### config.mk
export PLATFORM = asap7
export DESIGN_NAME = regfile_wb_arbiter
export DESIGN_NICKNAME = d
export VERILOG_FILES = /design/src/rtl/regfile_wb_arbiter.sv
export SDC_FILE = /design/constraint.sdc
export NUM_CORES = 1
export LEC_CHECK = 0
export ABC_CLOCK_PERIOD_IN_PS = 785
export BUFFER_PORTS_ARGS = -buffer_cell BUFx2_ASAP7_75t_R
export CORE_UTILIZATION = 63
export CORNER = WC
export DETAILED_ROUTE_END_ITERATION = 12
export PLACE_DENSITY = 0.87
export REMOVE_ABC_BUFFERS = 1
export SYNTH_ARGS = -nofsm -noshare
export SYNTH_HDL_FRONTEND = slang
export SYNTH_SLANG_ARGS = --single-unit
### constraint.sdc
# times in ps, capacitances in fF
create_clock -name clk -period 785 [get_ports clk]
set_clock_uncertainty 5 [all_clocks]
set_input_delay 39.25 -clock clk [delete_from_list [all_inputs] [get_ports clk]]
set_output_delay 39.25 -clock clk [all_outputs]
set_load 3 [all_outputs]
### src/rtl/regfile_wb_arbiter.sv
// Register-file writeback arbiter: ALU results take priority, returning loads
// are either bypassed straight to the write port or buffered in a 4-entry
// in-order FIFO. A per-register scoreboard tracks loads that are still pending.
module regfile_wb_arbiter (
  input  logic        clk,
  input  logic        rst_n,
  input  logic        Alu_valid,
  input  logic [4:0]  Alu_rd,
  input  logic [31:0] Alu_data,
  input  logic        Ld_issue,
  input  logic [4:0]  Ld_issue_rd,
  input  logic        Ld_valid,
  input  logic [4:0]  Ld_rd,
  input  logic [31:0] Ld_data,
  output logic        Ld_ready,
  output logic        Wen,
  output logic [4:0]  Wnum,
  output logic [31:0] Wd,
  output logic [31:0] Busy,
  output logic        Err
);

  localparam int unsigned DEPTH  = 4;
  localparam int unsigned PTR_W  = 2;
  localparam int unsigned CNT_W  = 3;
  localparam int unsigned RD_W   = 5;
  localparam int unsigned DATA_W = 32;
  localparam int unsigned REGS   = 32;

  logic [RD_W-1:0]   fifo_rd   [DEPTH];
  logic [DATA_W-1:0] fifo_data [DEPTH];
  logic [PTR_W-1:0]  rd_ptr;
  logic [PTR_W-1:0]  wr_ptr;
  logic [CNT_W-1:0]  count;

  logic              sel_valid;
  logic              sel_load;
  logic [RD_W-1:0]   sel_rd;
  logic [DATA_W-1:0] sel_data;
  logic              pop;
  logic              bypass;
  logic              push;
  logic              drop;
  logic [REGS-1:0]   busy_set;
  logic [REGS-1:0]   busy_clr;

  // Space is judged on the current occupancy only, so a full FIFO refuses a
  // load even in a cycle where it also pops.
  assign Ld_ready = (count < CNT_W'(DEPTH));

  // Writeback source priority: ALU, then oldest buffered load, then bypass.
  always_comb begin
    sel_valid = 1'b0;
    sel_load  = 1'b0;
    sel_rd    = '0;
    sel_data  = '0;
    pop       = 1'b0;
    bypass    = 1'b0;
    if (Alu_valid) begin
      sel_valid = 1'b1;
      sel_rd    = Alu_rd;
      sel_data  = Alu_data;
    end else if (count != '0) begin
      sel_valid = 1'b1;
      sel_load  = 1'b1;
      sel_rd    = fifo_rd[rd_ptr];
      sel_data  = fifo_data[rd_ptr];
      pop       = 1'b1;
    end else if (Ld_valid) begin
      sel_valid = 1'b1;
      sel_load  = 1'b1;
      sel_rd    = Ld_rd;
      sel_data  = Ld_data;
      bypass    = 1'b1;
    end
  end

  assign push = Ld_valid && Ld_ready && !bypass;
  assign drop = Ld_valid && !Ld_ready;

  // Scoreboard set/clear masks; register 0 never becomes busy.
  always_comb begin
    busy_set = '0;
    busy_clr = '0;
    if (Ld_issue && (Ld_issue_rd != '0)) busy_set[Ld_issue_rd] = 1'b1;
    if (sel_load) busy_clr[sel_rd] = 1'b1;
  end

  // FIFO storage; contents are qualified by count, so no reset is needed.
  always_ff @(posedge clk) begin
    if (push) begin
      fifo_rd[wr_ptr]   <= Ld_rd;
      fifo_data[wr_ptr] <= Ld_data;
    end
  end

  // FIFO pointers and occupancy.
  always_ff @(posedge clk or negedge rst_n) begin
    if (!rst_n) begin
      rd_ptr <= '0;
      wr_ptr <= '0;
      count  <= '0;
    end else begin
      if (push) wr_ptr <= wr_ptr + PTR_W'(1);
      if (pop)  rd_ptr <= rd_ptr + PTR_W'(1);
      case ({push, pop})
        2'b10:   count <= count + CNT_W'(1);
        2'b01:   count <= count - CNT_W'(1);
        default: count <= count;
      endcase
    end
  end

  // Registered write port; index/data hold when nothing is written.
  always_ff @(posedge clk or negedge rst_n) begin
    if (!rst_n) begin
      Wen  <= 1'b0;
      Wnum <= '0;
      Wd   <= '0;
    end else begin
      Wen <= sel_valid && (sel_rd != '0);
      if (sel_valid && (sel_rd != '0)) begin
        Wnum <= sel_rd;
        Wd   <= sel_data;
      end
    end
  end

  // Pending-load scoreboard (set beats clear) and sticky overflow flag.
  always_ff @(posedge clk or negedge rst_n) begin
    if (!rst_n) begin
      Busy <= '0;
      Err  <= 1'b0;
    end else begin
      Busy <= ((Busy & ~busy_clr) | busy_set) & ~REGS'(1);
      if (drop) Err <= 1'b1;
    end
  end

endmodule

After elaboration in Yosys (flattened, before gate mapping)
Memories as Yosys holds them, arrays and structs flattened.
Cells that the tools add are included.
- register bits after elaboration: 77
- RAM bits: 148
- output and inout port bits: 72
- memories kept: 2
- memories (name ; words ; width ; read ports ; clocked after memory_dff ; write ports ; line ; RTL):
    fifo_data ; 4 ; 32 ; 1 ; 0 ; 1 ; 31 ; logic [DATA_W-1:0] fifo_data [DEPTH];
    fifo_rd ; 4 ; 5 ; 1 ; 0 ; 1 ; 30 ; logic [RD_W-1:0] fifo_rd [DEPTH];
- $add $sub $neg: 4
- order comparisons: 5
- equal/unequal tests: 2
- multiplexer cells: 23
- bitwise operators: 3
- reductions and logical operators: 13
- operators with widths (kind ; number):
    $mux 32 ; 5
    $and 32x32->32 ; 1
    $not 32->32 ; 1
    $or 32x32->32 ; 1
    $mux 5 ; 3
    $lt 5x6->1 const B ; 2
    $mux 1 ; 12
    $demux 1 s5 ; 2
    $ge 5x1->1 const B ; 2
    $reduce_bool 5->1 ; 2
    $logic_and 1x1->1 ; 7
    $pmux 3 s2 ; 1
    $add 2x1->2 const B ; 2
    $add 3x1->3 const B ; 1
    $lt 3x3->1 const B ; 1
    $reduce_bool 3->1 ; 1
    $sub 3x1->3 const B ; 1
    $eq 2x1->1 const B ; 1
    $eq 2x2->1 const B ; 1
    $logic_not 1->1 ; 2
    $reduce_bool 2->1 ; 1

Depth between registers and ports, before layout
Gate-level depths: netlist of the first run.
- depth in word-level cells: 11
- depth in mapped cells: 11
- depth with buffers taken out: 7

Worst setup path after synthesis of the first run
Ideal clock, no wire load.
- path type: reg-to-reg
- from: reg count[2]
- to: reg Wd[10]
- setup time: 34.3 ps
- arrival time: 515.7 ps
- required time: 745.7 ps
- path slack: 230.0 ps
- stages on the path, launching flop included: 10
- cell sequence: DFFASRHQNx1 -> AND3x2 -> NOR2x1 -> BUFx3 -> OA21x2 -> AOI221x1 -> AND5x2 -> BUFx6f -> OR3x1 -> OA21x2
- longest elaborated chain between the ends: 5
- RTL lines (what ; line ; RTL):
    from (decl) ; 34 ; logic [CNT_W-1:0] count;
    from (signal assigned) ; 107 ; 2'b10: count <= count + CNT_W'(1);
    from (signal assigned) ; 108 ; 2'b01: count <= count - CNT_W'(1);
    from (signal assigned) ; 109 ; default: count <= count;
    $reduce_bool 3->1 (*) ; 63 ; end else if (count != '0) begin
    $mux 5 ; 63 ;
    $mux 5 ; 59 ; if (Alu_valid) begin
    $reduce_bool 5->1 ; 122 ; if (sel_valid && (sel_rd != '0)) begin
    $logic_and 1x1->1 ; 122 ;
    to (signal assigned) ; 124 ; Wd <= sel_data;
    to (decl) ; 18 ; output logic [31:0] Wd,
Mark *: on every way between the ends. The rest lies on a longest branch, timed or not.
A chain may end at the register's enable or synchronous reset.

Worst setup path in the final report of the first run
- from: reg count[0]
- to: reg Wd[6]
The elaborated chain is that of the path after synthesis.

==> results by group, run 1 <==
STA
  • RSZ-0062 raised after global routing: no
  • Worst-margin pin slew: 291.0 ps
  • Max-slew headroom: 9.058%
  • Final setup viols: 0
  • Final period utilization: 88.39%
  • Final hold vios: 0
  • Final min period: 693.9 ps
  • Slew Viols, Final: 0
  • Fin Setup TNS: 0 ps
  • Fmax: 1441 MHz
  • Min Hold Slack: 9.928 ps

Layout
  • Ratio of cells with drive above 1 in the final layout: 39.94%
  • Number of diodes: 0
  • Design area: 192.9 sq um
  • Synth-to-layout area growth: 22.94%
  • Most frequent cells in the layout: BUFx2 (396), AO21x1 (179), INVx1 (160), DFFHQNx1 (148), NOR2x1 (114)
  • Fin nets: 1694
  • Commonest non-fill, non-tap cell in the layout: BUFx2

Die
  • Die Wd: 17.78 um
  • Core ar.: 246.1 sq um
  • Die area: 316.2 sq um
  • Die height: 17.78 um
  • I/O pins: 156
  • Starting density of the core: 63.76%
  • Row count: 58

Yosys
  • Post-synthesis cell type count: 33
  • Post-Syn Instances: 1194
  • Sequential fraction of the synthesis area: 46.11%
  • Simple-Gate Fraction of Synth Area: 17.49%
  • Synth Register Bits: 225
  • Post-synthesis xor/xnor area fraction: 0.5111%
  • Largest family of logic cells by synthesized area: compound AO/OA/AOI/OAI gates
  • Post-synthesis adder-cell area fraction: 0%
  • Yosys warns: 1
  • Cell Area, Synth: 156.9 sq um
  • Prevailing post-synth register cell: DFFHQNx1
  • Post-synthesis compound-gate area fraction: 26.83%
  • Ys async rst share: 34.22%
  • Syn avg cell area: 0.1314 sq um

Route
  • Post-DR wirelength/cell: 2.016 um
  • Vias post-DR: 12410
  • Final wirelength: 3520 um
  • Wire length on M2: 1149 um
  • Via density: 7.108
  • M4 WL: 499 um
  • Iter 0 DRT Violations: 314
  • M3 wire length: 1764 um
  • Pre-Repair DR Iteration Count: 4
  • DR DRC count: 0
  • Routed Antenna Nets: 0

Worst setup path
  • Arrival time at the worst endpoint: 796 ps
  • CP Max Fanout: 33
  • Worst EP required: 887 ps
  • Critical path class: reg2reg
  • R2r endpoint: Wd[6]$_DFFE_PN0P_
  • Crit path from: count[0]$_DFFE_PN0P_
  • FF-to-FF setup slack: 91 ps
  • CP peak stage delay: 116 ps
  • R2R Path Start: count[0]$_DFFE_PN0P_
  • Slowest cell on crit path: DFFASRHQNx1
  • Reg2Reg Depth: 7
  • CP cell instances: INVx1, OR3x1, NOR2x2, AOI221x1, AND5x2, INVx4, OA21x2
  • Setup crit end kind: flip-flop
  • CP startpoint kind: flip-flop

Global routing
  • GR Util M2: 30.50%
  • Vias in the first global route: 11600
  • Global-route M3 utilization: 28.19%
  • First-pass GRT wire length: 5646 um
  • Most crowded layer after global routing: M2
  • GRT Overall Usage: 13.22%
  • Gr ovfl total: 0
  • M4 usage: 2.956%
  • Pin count of the biggest net entering global routing: 90

Worst hold path
  • Worst Min Path Start: Ld_issue_rd[1]
  • Class of the worst hold path: in2reg
  • Hold endpoint: Busy[29]$_DFF_PN0_
  • Worst hold path stage count: 5

Power and ir drop
  • PwrDens: 7981 nW/um^2
  • P_leak: 1993 nW
  • Worst VDD drop: 3638 uV

Run status
  • Status: completed

Clock tree
  • Clock sinks: 225
  • CTS root buf: BUFx4
  • Clock Path Buffers: 3
  • CTS tree: built
  • CTS Buf Count: 27
  • Resize count post-CTS: 0
  • Clock Pin Slew Worst Setup and Hold Paths: 25 ps
  • CTS HTree Levels: 1
  • Clock latency at the later pin of the worst-skew pair: 142 ps

Placement
  • IO Port Bufs: 154
  • Detailed Place HPWL: 2140 um
  • Gpl congestion: 0.5806
  • Post-DP Area: 169.6 sq um

Job
  • Max Cap Viol: 0
==> worst max-delay path: cells and delay by family (launching register included) <==
kind            cells  cell delay (ps)
simple gates        3              245
compound gates      2              144
buf+inv             2              124
flops               1              116
==> cell usage after synthesis, types with 2 or more instances <==
cell type / n / area share (%)
INVx1: 160 / 4.5
OR2x2: 2 / 0.11
OR3x1: 38 / 2.1
BUFx3: 3 / 0.17
DFFASRHQNx1: 77 / 19
OA21x2: 77 / 5.0
AOI21x1: 25 / 1.9
BUFx12f: 2 / 0.33
OAI21x1: 3 / 0.22
NOR2x1: 114 / 6.4
AOI221x1: 5 / 0.65
AND3x1: 22 / 1.2
NAND2x1: 86 / 4.8
AO221x1: 4 / 0.37
AO32x1: 6 / 0.45
OA211x2: 74 / 5.5
XNOR2x2: 4 / 0.41
AO21x1: 179 / 10
AO22x1: 32 / 2.7
AND2x2: 43 / 2.4
BUFx2: 74 / 3.4
BUFx6f: 6 / 0.56
DFFHQNx1: 148 / 28
==> state kept, by name (all words and copies together) (netlist names) <==
register	flops
count	3
fifo_data	128
wr_ptr	2
Wen	1
Busy	31
fifo_rd	20
Wd	32
rd_ptr	2
Wnum	5
Err	1
==> report_power, final <==
group	switching [mW]	total, mW	internal [mW]
combinational	0.340	0.720	0.379
sequential	0.0862	0.595	0.508
clock	0.0940	0.225	0.131
total	0.520	1.54	1.02
==> metal layers <==
| metal | up-vias | share of wire (%) |
|---|---|---|
| M1 | 4720 | - |
| M2 | 6537 | 33 |
| M3 | 1030 | 50 |
| M4 | 124 | 14 |
| M5 | 0 | 3.0 |
| M6 | 0 | 0 |
| M7 | - | 0 |
==> final cells by class <==
cell class / count / area (sq um)
flip-flops and latches: 225 / 72.35
multi-input cells: 721 / 70.33
fillers: 1049 / 53.17
repair buffers: 396 / 29.16
clock buffers: 48 / 7.130
inverters: 161 / 7.100
tie cells: 78 / 3.412
well taps: 116 / 3.383
clock inverters: 1 / 0.04374
==> logic make-up (layout without fill, tap and decap cells) <==
family / count (synthesis) / after routing
other cells: 2 / 78
compound gates: 406 / 406
simple gates: 310 / 310
xor+xnor: 5 / 5
buf+inv: 246 / 606
flops: 225 / 225
==> stage by stage <==
stage / std cells / utilization (%) / total power [mW] / worst slack [ps]
after floorplan: 1185 / - / 1.162 / -553.9
after global placement: 1476 / 68.93 / 1.251 / 137.6
after detailed placement: 1476 / 68.93 / 1.263 / 113.4
after CTS: 1746 / 78.39 / 1.526 / 104.8
after global routing: 1746 / 78.39 / 1.586 / 72.91
final: 1746 / 78.39 / 1.540 / 91.11
==> worst max-delay path by stage <==
stage / end / slack (ps) / cells past startpoint
final: Wd[6]$_DFFE_PN0P_ / 91 / 7
after global routing: Busy[2]$_DFF_PN0_ / 73 / 9
after CTS: Busy[6]$_DFF_PN0_ / 105 / 9
after detailed placement: Wd[27]$_DFFE_PN0P_ / 113 / 7
after global placement: Wd[27]$_DFFE_PN0P_ / 138 / 7
after floorplan: Wd[0]$_DFFE_PN0P_ / -554 / 6
==> what timing repair did <==
item                                   in CTS  in global routing
setup buffers                               0                  0
endpoints found under the hold margin     248                  0
hold buffers                              221                  0
Power figures use the tool's default switching activity.
==> run 2: changes to the inputs <==
--- a/config.mk
+++ b/config.mk
@@ -5,7 +5,7 @@
 export SDC_FILE = /design/constraint.sdc
 export NUM_CORES = 1
 export LEC_CHECK = 0
-export ABC_CLOCK_PERIOD_IN_PS = 785
+export ABC_CLOCK_PERIOD_IN_PS = 850
 export BUFFER_PORTS_ARGS = -buffer_cell BUFx2_ASAP7_75t_R
 export CORE_UTILIZATION = 63
 export CORNER = WC
==> constraint.sdc (replaced) <==
# times in ps, capacitances in fF
create_clock -name clk -period 850 [get_ports clk]
set_clock_uncertainty 5 [all_clocks]
set_input_delay 42.5 -clock clk [delete_from_list [all_inputs] [get_ports clk]]
set_output_delay 42.5 -clock clk [all_outputs]
set_load 3 [all_outputs]
==> run 2 against run 1 <==
Net effect:
- clock power decreased by 17%
- global-route usage about the same
- final cell count about the same
- core utilization decreased by 0.25 points
- flip-flop and latch count unchanged
- setup slack improved by 65 ps
- worst hold slack improved by 4.4 ps
- critical path type unchanged
- routed wire length increased by 0.34%
- die area unchanged
- final area decreased by 0.33%
==> results by group, run 2 (same netlist as run 1, synthesis figures left out) <==
Worst setup path
  • Worst EP required: 951 ps (+64 ps)
  • FF-to-FF setup slack: 156 ps (+65 ps)
  • Setup crit end kind: flip-flop
  • R2R Path Start: rd_ptr[1]$_DFFE_PN0P_
  • Arrival time at the worst endpoint: 795 ps (-2 ps)
  • Reg2Reg Depth: 8 (+1)
  • CP Max Fanout: 37 (+12%)
  • CP startpoint kind: flip-flop
  • R2r endpoint: Wd[31]$_DFFE_PN0P_
  • Critical path class: reg2reg

Route
  • M4 WL: 477 um (-4.4%)
  • Via density: 7.139 (+0.43%)
  • Routed Antenna Nets: 0 (unchanged)
  • Vias post-DR: 12460 (+0.37%)
  • Post-DR wirelength/cell: 2.024 um (+0.40%)
  • Iter 0 DRT Violations: 290 (-7.6%)
  • Pre-Repair DR Iteration Count: 4 (unchanged)
  • Final wirelength: 3532 um (+0.34%)
  • Wire length on M2: 1159 um (+0.87%)
  • M3 wire length: 1777 um (+0.74%)
  • DR DRC count: 0 (unchanged)

Die
  • Die area: 316.2 sq um (unchanged)
  • I/O pins: 156 (unchanged)
  • Core ar.: 246.1 sq um (unchanged)
  • Starting density of the core: 63.76% (unchanged)
  • Die Wd: 17.78 um (unchanged)
  • Die height: 17.78 um (unchanged)
  • Row count: 58 (unchanged)

Placement
  • Gpl congestion: 0.5562 (-4.2%)
  • Post-DP Area: 169.7 sq um (about the same)
  • IO Port Bufs: 154 (unchanged)
  • Placed insts: 1475 (-0.068%)
  • Detailed Place HPWL: 2125 um (-0.68%)
  • Worst slack at placement: 168.5 ps (+55.08 ps)

Clock tree
  • Post-CTS Hold Fix Bufs: 223 (+0.90%)
  • Clock Path Buffers: 3 (unchanged)
  • Clock latency at the later pin of the worst-skew pair: 141 ps (about the same)
  • Postcts setup bufs: 0 (unchanged)
  • CTS Buf Count: 26 (-3.7%)
  • Clock sinks: 225 (unchanged)
  • CTS root buf: BUFx4
  • CTS tree: built
  • Clock Pin Slew Worst Setup and Hold Paths: 25 ps (about the same)
  • CTS HTree Levels: 1 (unchanged)

Global routing
  • GR Util M2: 30.59% (+0.089 points)
  • Vias in the first global route: 11470 (-1.1%)
  • Most crowded layer after global routing: M2
  • M4 usage: 2.698% (-0.26 points)
  • Gr ovfl total: 0 (unchanged)
  • Global-route M3 utilization: 28.28% (+0.094 points)
  • First-pass GRT wire length: 5611 um (-0.62%)
  • Pin count of the biggest net entering global routing: 65 (-28%)
  • GRT Overall Usage: 13.22% (about the same)

Layout
  • Largest regs: fifo_data x128, Wd x32, Busy x31
  • Fin nets: 1694 (unchanged)
  • Ratio of cells with drive above 1 in the final layout: 39.84% (-0.098 points)
  • Design area: 192.3 sq um (-0.33%)
  • Final design utilization: 78.14% (-0.25 points)
  • Top reg by flops: fifo_data
  • Synth-to-layout area growth: 22.54%
  • Commonest non-fill, non-tap cell in the layout: BUFx2
  • Max FFs per register: 128 (unchanged)
  • Most frequent cells in the layout: BUFx2 (393), AO21x1 (179), INVx1 (161), DFFHQNx1 (148), NOR2x1 (114)
  • Post-Layout Cell Count: 1745 (-0.057%)
  • Number of diodes: 0 (unchanged)

STA
  • Fmax: 1441 MHz (about the same)
  • Final hold vios: 0 (unchanged)
  • Max-slew headroom: 14.63% (+5.6 points)
  • Final period utilization: 81.62% (-6.8 points)
  • Worst Slack Setup Final: 156.2 ps (+65.13 ps)
  • Worst-margin pin slew: 273.2 ps (-17.82 ps)
  • Min Hold Slack: 14.34 ps (+4.413 ps)
  • Final setup viols: 0 (unchanged)
  • Final min period: 693.8 ps (-0.1300 ps)
  • Slew Viols, Final: 0 (unchanged)
  • RSZ-0062 raised after global routing: no
  • Fin Setup TNS: 0 ps (unchanged)

Worst hold path
  • Hold endpoint: Busy[9]$_DFF_PN0_
  • Class of the worst hold path: in2reg
  • Worst Min Path Start: Ld_issue_rd[4]
  • Worst hold path stage count: 5 (unchanged)

Power and ir drop
  • Worst VDD drop: 3241 uV (-11%)
  • P_leak: 1985 nW (-0.42%)
  • PwrDens: 7272 nW/um^2 (-8.9%)
  • Overall Power: 1.398 mW (-9.2%)

Run status
  • Status: completed

Job
  • Max Cap Viol: 0 (unchanged)
-- run 2: worst max path at each step --
stage | startpoint | endpoint | cells past startpoint
2_1_floorplan | rd_ptr[0]$_DFFE_PN0P_ | Wd[0]$_DFFE_PN0P_ | 6
3_3_place_gp | rd_ptr[1]$_DFFE_PN0P_ | Wd[28]$_DFFE_PN0P_ | 8
3_5_place_dp | rd_ptr[1]$_DFFE_PN0P_ | Wd[10]$_DFFE_PN0P_ | 8
4_1_cts | rd_ptr[1]$_DFFE_PN0P_ | Wd[3]$_DFFE_PN0P_ | 8
5_1_grt | rd_ptr[1]$_DFFE_PN0P_ | Wd[31]$_DFFE_PN0P_ | 8
6_report | rd_ptr[1]$_DFFE_PN0P_ | Wd[31]$_DFFE_PN0P_ | 8
-- run 2: layer usage --
metal / vias up / share of wire (%)
M2: 6625 / 33
M7: - / 0
M1: 4719 / -
M3: 985 / 50
M4: 126 / 14
M6: 0 / 0.20
M5: 2 / 3.1
-- run 2: worst max-delay path, cell delays in order (launching register included) --
cell and delay, ps:
DFFASRHQNx1 99, BUFx2 98, OA211x2 98, OA21x2 41
AOI221x1 48, AND5x2 118, BUFx6f 68, OR3x1 35
OA21x2 33
-- run 2: power breakdown --
group | leakage, nW | switching [mW] | internal (mW) | total, mW
combinational | 1230 | 0.313 | 0.349 | 0.663
clock | 110 | 0.0837 | 0.103 | 0.186
sequential | 643 | 0.0789 | 0.469 | 0.549
total | 1990 | 0.476 | 0.921 | 1.40
-- run 2: cell type report --
cell class / count / area, sq um
sequential: 225 / 72.35
clock buffer: 44 / 6.109
tap: 116 / 3.383
inverter: 161 / 7.100
clock inverter: 3 / 0.1604
timing repair buffer: 397 / 29.44
fill: 1050 / 53.80
multi-input combinational: 721 / 70.33
tie: 78 / 3.412
==> run 3: changes to the inputs <==
--- a/config.mk
+++ b/config.mk
@@ -5,12 +5,12 @@
 export SDC_FILE = /design/constraint.sdc
 export NUM_CORES = 1
 export LEC_CHECK = 0
-export ABC_CLOCK_PERIOD_IN_PS = 850
+export ABC_CLOCK_PERIOD_IN_PS = 641
 export BUFFER_PORTS_ARGS = -buffer_cell BUFx2_ASAP7_75t_R
-export CORE_UTILIZATION = 63
+export CORE_UTILIZATION = 59
 export CORNER = WC
 export DETAILED_ROUTE_END_ITERATION = 12
-export PLACE_DENSITY = 0.87
+export PLACE_DENSITY = 0.82
 export REMOVE_ABC_BUFFERS = 1
 export SYNTH_ARGS = -nofsm -noshare
 export SYNTH_HDL_FRONTEND = slang
==> constraint.sdc (replaced) <==
# times in ps, capacitances in fF
create_clock -name clk -period 641 [get_ports clk]
set_clock_uncertainty 5 [all_clocks]
set_input_delay 32.05 -clock clk [delete_from_list [all_inputs] [get_ports clk]]
set_output_delay 32.05 -clock clk [all_outputs]
set_load 3 [all_outputs]
==> run 3 against run 2 <==
Net effect:
- the run now ends with max-slew violations unresolved
- sequential power up 32%
- maximum frequency increased by 11%
- final cell count grew 1.9%
- combinational power is 34% higher
- power increased by 34%
- routed wire length is 1.3% lower
- global-route usage fell by 1.0 points
- final area up 1.3%
- critical endpoint is now Wd[6]$_DFFE_PN0P_
- highest routed layer is now M5
==> results by group, run 3 (same netlist as run 1, synthesis figures left out) <==
Run status
  • Status: finished, violations left
  • Violated checks: max-slew violations

Layout
  • Number of diodes: 0 (unchanged)
  • Largest regs: fifo_data x128, Wd x32, Busy x31
  • Ratio of cells with drive above 1 in the final layout: 41.07% (+1.2 points)
  • Commonest non-fill, non-tap cell in the layout: BUFx2
  • Most frequent cells in the layout: BUFx2 (425), AO21x1 (179), INVx1 (159), DFFHQNx1 (148), NOR2x1 (114)
  • Post-Layout Cell Count: 1778 (+1.9%)
  • Top reg by flops: fifo_data
  • Max FFs per register: 128 (unchanged)
  • Synth-to-layout area growth: 24.11%
  • Fin nets: 1722 (+1.7%)
  • Final design utilization: 73.96% (-4.2 points)

Clock tree
  • CTS root buf: BUFx4
  • Postcts setup bufs: 0 (unchanged)
  • CTS tree: built
  • CTS Buf Count: 27 (+3.8%)
  • Clock Pin Slew Worst Setup and Hold Paths: 23 ps (-2 ps)
  • CTS HTree Levels: 1 (unchanged)
  • Clock sinks: 225 (unchanged)
  • Clock Path Buffers: 3 (unchanged)
  • Clock latency at the later pin of the worst-skew pair: 143 ps (about the same)

Worst setup path
  • R2R Path Start: count[1]$_DFFE_PN0P_
  • Worst path buffer plus inverter count: 1 (-1)
  • FF-to-FF setup slack: 15 ps (-141 ps)
  • CP peak stage delay: 114 ps (-4 ps)
  • CP Max Fanout: 14 (-62%)
  • Most frequent CP cell: OA21x2
  • Worst EP required: 741 ps (-210 ps)
  • CP cell instances: AND3x2, NOR2x1, OA21x2, AOI221x1, AND5x2, BUFx5, OR3x1, OA21x2
  • Reg2Reg Depth: 8 (unchanged)
  • R2r endpoint: Wd[6]$_DFFE_PN0P_
  • Critical path depth in cells: 8 (unchanged)
  • Arrival time at the worst endpoint: 725 ps (-69 ps)
  • CP startpoint kind: flip-flop
  • Top delay family on crit path: simple AND/OR/NAND/NOR gates
  • Slowest cell on crit path: AND5x2
  • Setup crit end kind: flip-flop
  • Crit path from: count[1]$_DFFE_PN0P_
  • Critical path class: reg2reg

Global routing
  • First-pass GRT wire length: 5533 um (-1.4%)
  • GRT Overall Usage: 12.18% (-1.0 points)
  • Gr ovfl total: 0 (unchanged)
  • Pin count of the biggest net entering global routing: 83 (+28%)
  • Vias in the first global route: 11540 (+0.68%)

Job
  • Max Cap Viol: 0 (unchanged)

Power and ir drop
  • Combinational share of power: 47.5% (about the same)
  • P_leak: 2019 nW (+1.7%)
  • Cell internal pwr: 1.239 mW (+35%)
  • PwrDens: 9604 nW/um^2 (+32%)
  • Worst VDD drop: 5358 uV (+65%)
  • Sw frac: 33.64% (-0.37 points)
  • Overall Power: 1.870 mW (+34%)
  • Reg power frac: 38.8% (-0.4 points)
  • Clock Power Share: 13.7% (+0.4 points)
  • Net Sw Power: 0.6292 mW (+32%)

Route
  • Iter 0 DRT Violations: 341 (+18%)
  • Final wirelength: 3486 um (-1.3%)
  • Post-DR wirelength/cell: 1.961 um (-3.1%)
  • DR DRC count: 0 (unchanged)
  • Via density: 6.998 (-2.0%)
  • Pre-Repair DR Iteration Count: 4 (unchanged)
  • Vias post-DR: 12440 (-0.12%)
  • Routed Antenna Nets: 0 (unchanged)

STA
  • Fmax: 1598 MHz (+11%)
  • Slew Viols, Final: 126 (+126)
  • Final hold vios: 0 (unchanged)
  • Final period utilization: 97.61% (+16 points)
  • Min Hold Slack: 4.393 ps (-9.949 ps)
  • Worst-margin pin slew: 370.4 ps (+97.20 ps)
  • Fin Setup TNS: 0 ps (unchanged)
  • RSZ-0062 raised after global routing: no
  • Final setup viols: 0 (unchanged)
  • Max-slew headroom: -15.75% (-30 points)
  • Final min period: 625.7 ps (-68.10 ps)

Worst hold path
  • Worst Min Path Start: Ld_valid
  • Class of the worst hold path: in2reg
  • Worst hold path stage count: 6 (+1)
  • Hold endpoint: count[0]$_DFFE_PN0P_

Placement
  • Gpl congestion: 0.5441 (-2.2%)
  • Detailed Place HPWL: 2169 um (+2.1%)
  • Placed insts: 1489 (+0.95%)
  • IO Port Bufs: 154 (unchanged)

Die
  • Core ar.: 263.3 sq um (+7.0%)
  • Die area: 335.1 sq um (+6.0%)
  • Starting density of the core: 59.59% (-4.2 points)
  • Row count: 60 (+3.4%)
  • Die Wd: 18.31 um (+3.0%)
  • Die height: 18.31 um (+3.0%)
  • I/O pins: 156 (unchanged)
## run 3: changes by cell type in the layout (fill, tap and decap cells not counted)
cell	change
AND3x1	-1
AND3x2	+1
BUFx2	+32
BUFx3	-2
BUFx4f	-1
BUFx6f	-1
BUFx8	+3
INVx1	-2
## run 3: layout make-up
cell class                      instances  area, sq um
Clock buffer                           48        6.561
Clock inverter                          1      0.07290
Multi-Input combinational cell        721        70.35
Fill cell                            1222        68.57
Tie cell                               78        3.412
Tap cell                              120        3.499
Sequential cell                       225        72.35
Timing Repair Buffer                  424        31.41
Inverter                              161        7.100
## run 3: worst max-delay path by stage
| stage | to | slack, ps |
|---|---|---|
| 2_1_floorplan | Wd[0]$_DFFE_PN0P_ | -698 |
| 3_3_place_gp | Wd[22]$_DFFE_PN0P_ | 36 |
| 3_5_place_dp | Wd[5]$_DFFE_PN0P_ | 31 |
| 4_1_cts | Busy[30]$_DFF_PN0_ | 7 |
| 5_1_grt | Wd[6]$_DFFE_PN0P_ | 0.6 |
| 6_report | Wd[6]$_DFFE_PN0P_ | 15 |
## run 3: metal layers
layer	track usage, %	vias to the layer above	wire, um
M3	25.44	914	1723
M2	28.85	6640	1226
M1	-	4776	-
M6	0	0	0
M5	2.430	0	95
M4	2.640	112	440
M7	0	-	0
## run 3: stage by stage
stage	setup WS [ps]	cell area, sq um
after floorplan	-697.9	153.2
after global placement	36.38	170.5
after detailed placement	30.97	170.5
after CTS	6.868	193.9
after global routing	0.6049	194.7
final	15.34	194.7
## run 3: power by group through the flow
stage          combinational, mW  clock (mW)  sequential (mW)
2_1_floorplan              0.649           0            0.748
3_3_place_gp               0.806           0            0.732
3_5_place_dp               0.817           0            0.733
4_1_cts                    0.877       0.256            0.724
5_1_grt                    0.930       0.269            0.733
6_report                   0.888       0.257            0.726
## run 3: what timing repair did
action	4_1_cts	5_1_grt
hold buffers	228	13
endpoints found under the hold margin	271	27
setup endpoints to repair	0	8
## run 3: worst min-delay path, cell delays in order
cell,delay (ps)
BUFx2,19
BUFx2,23
BUFx2,30
BUFx2,31
OAI21x1,12
BUFx2,27
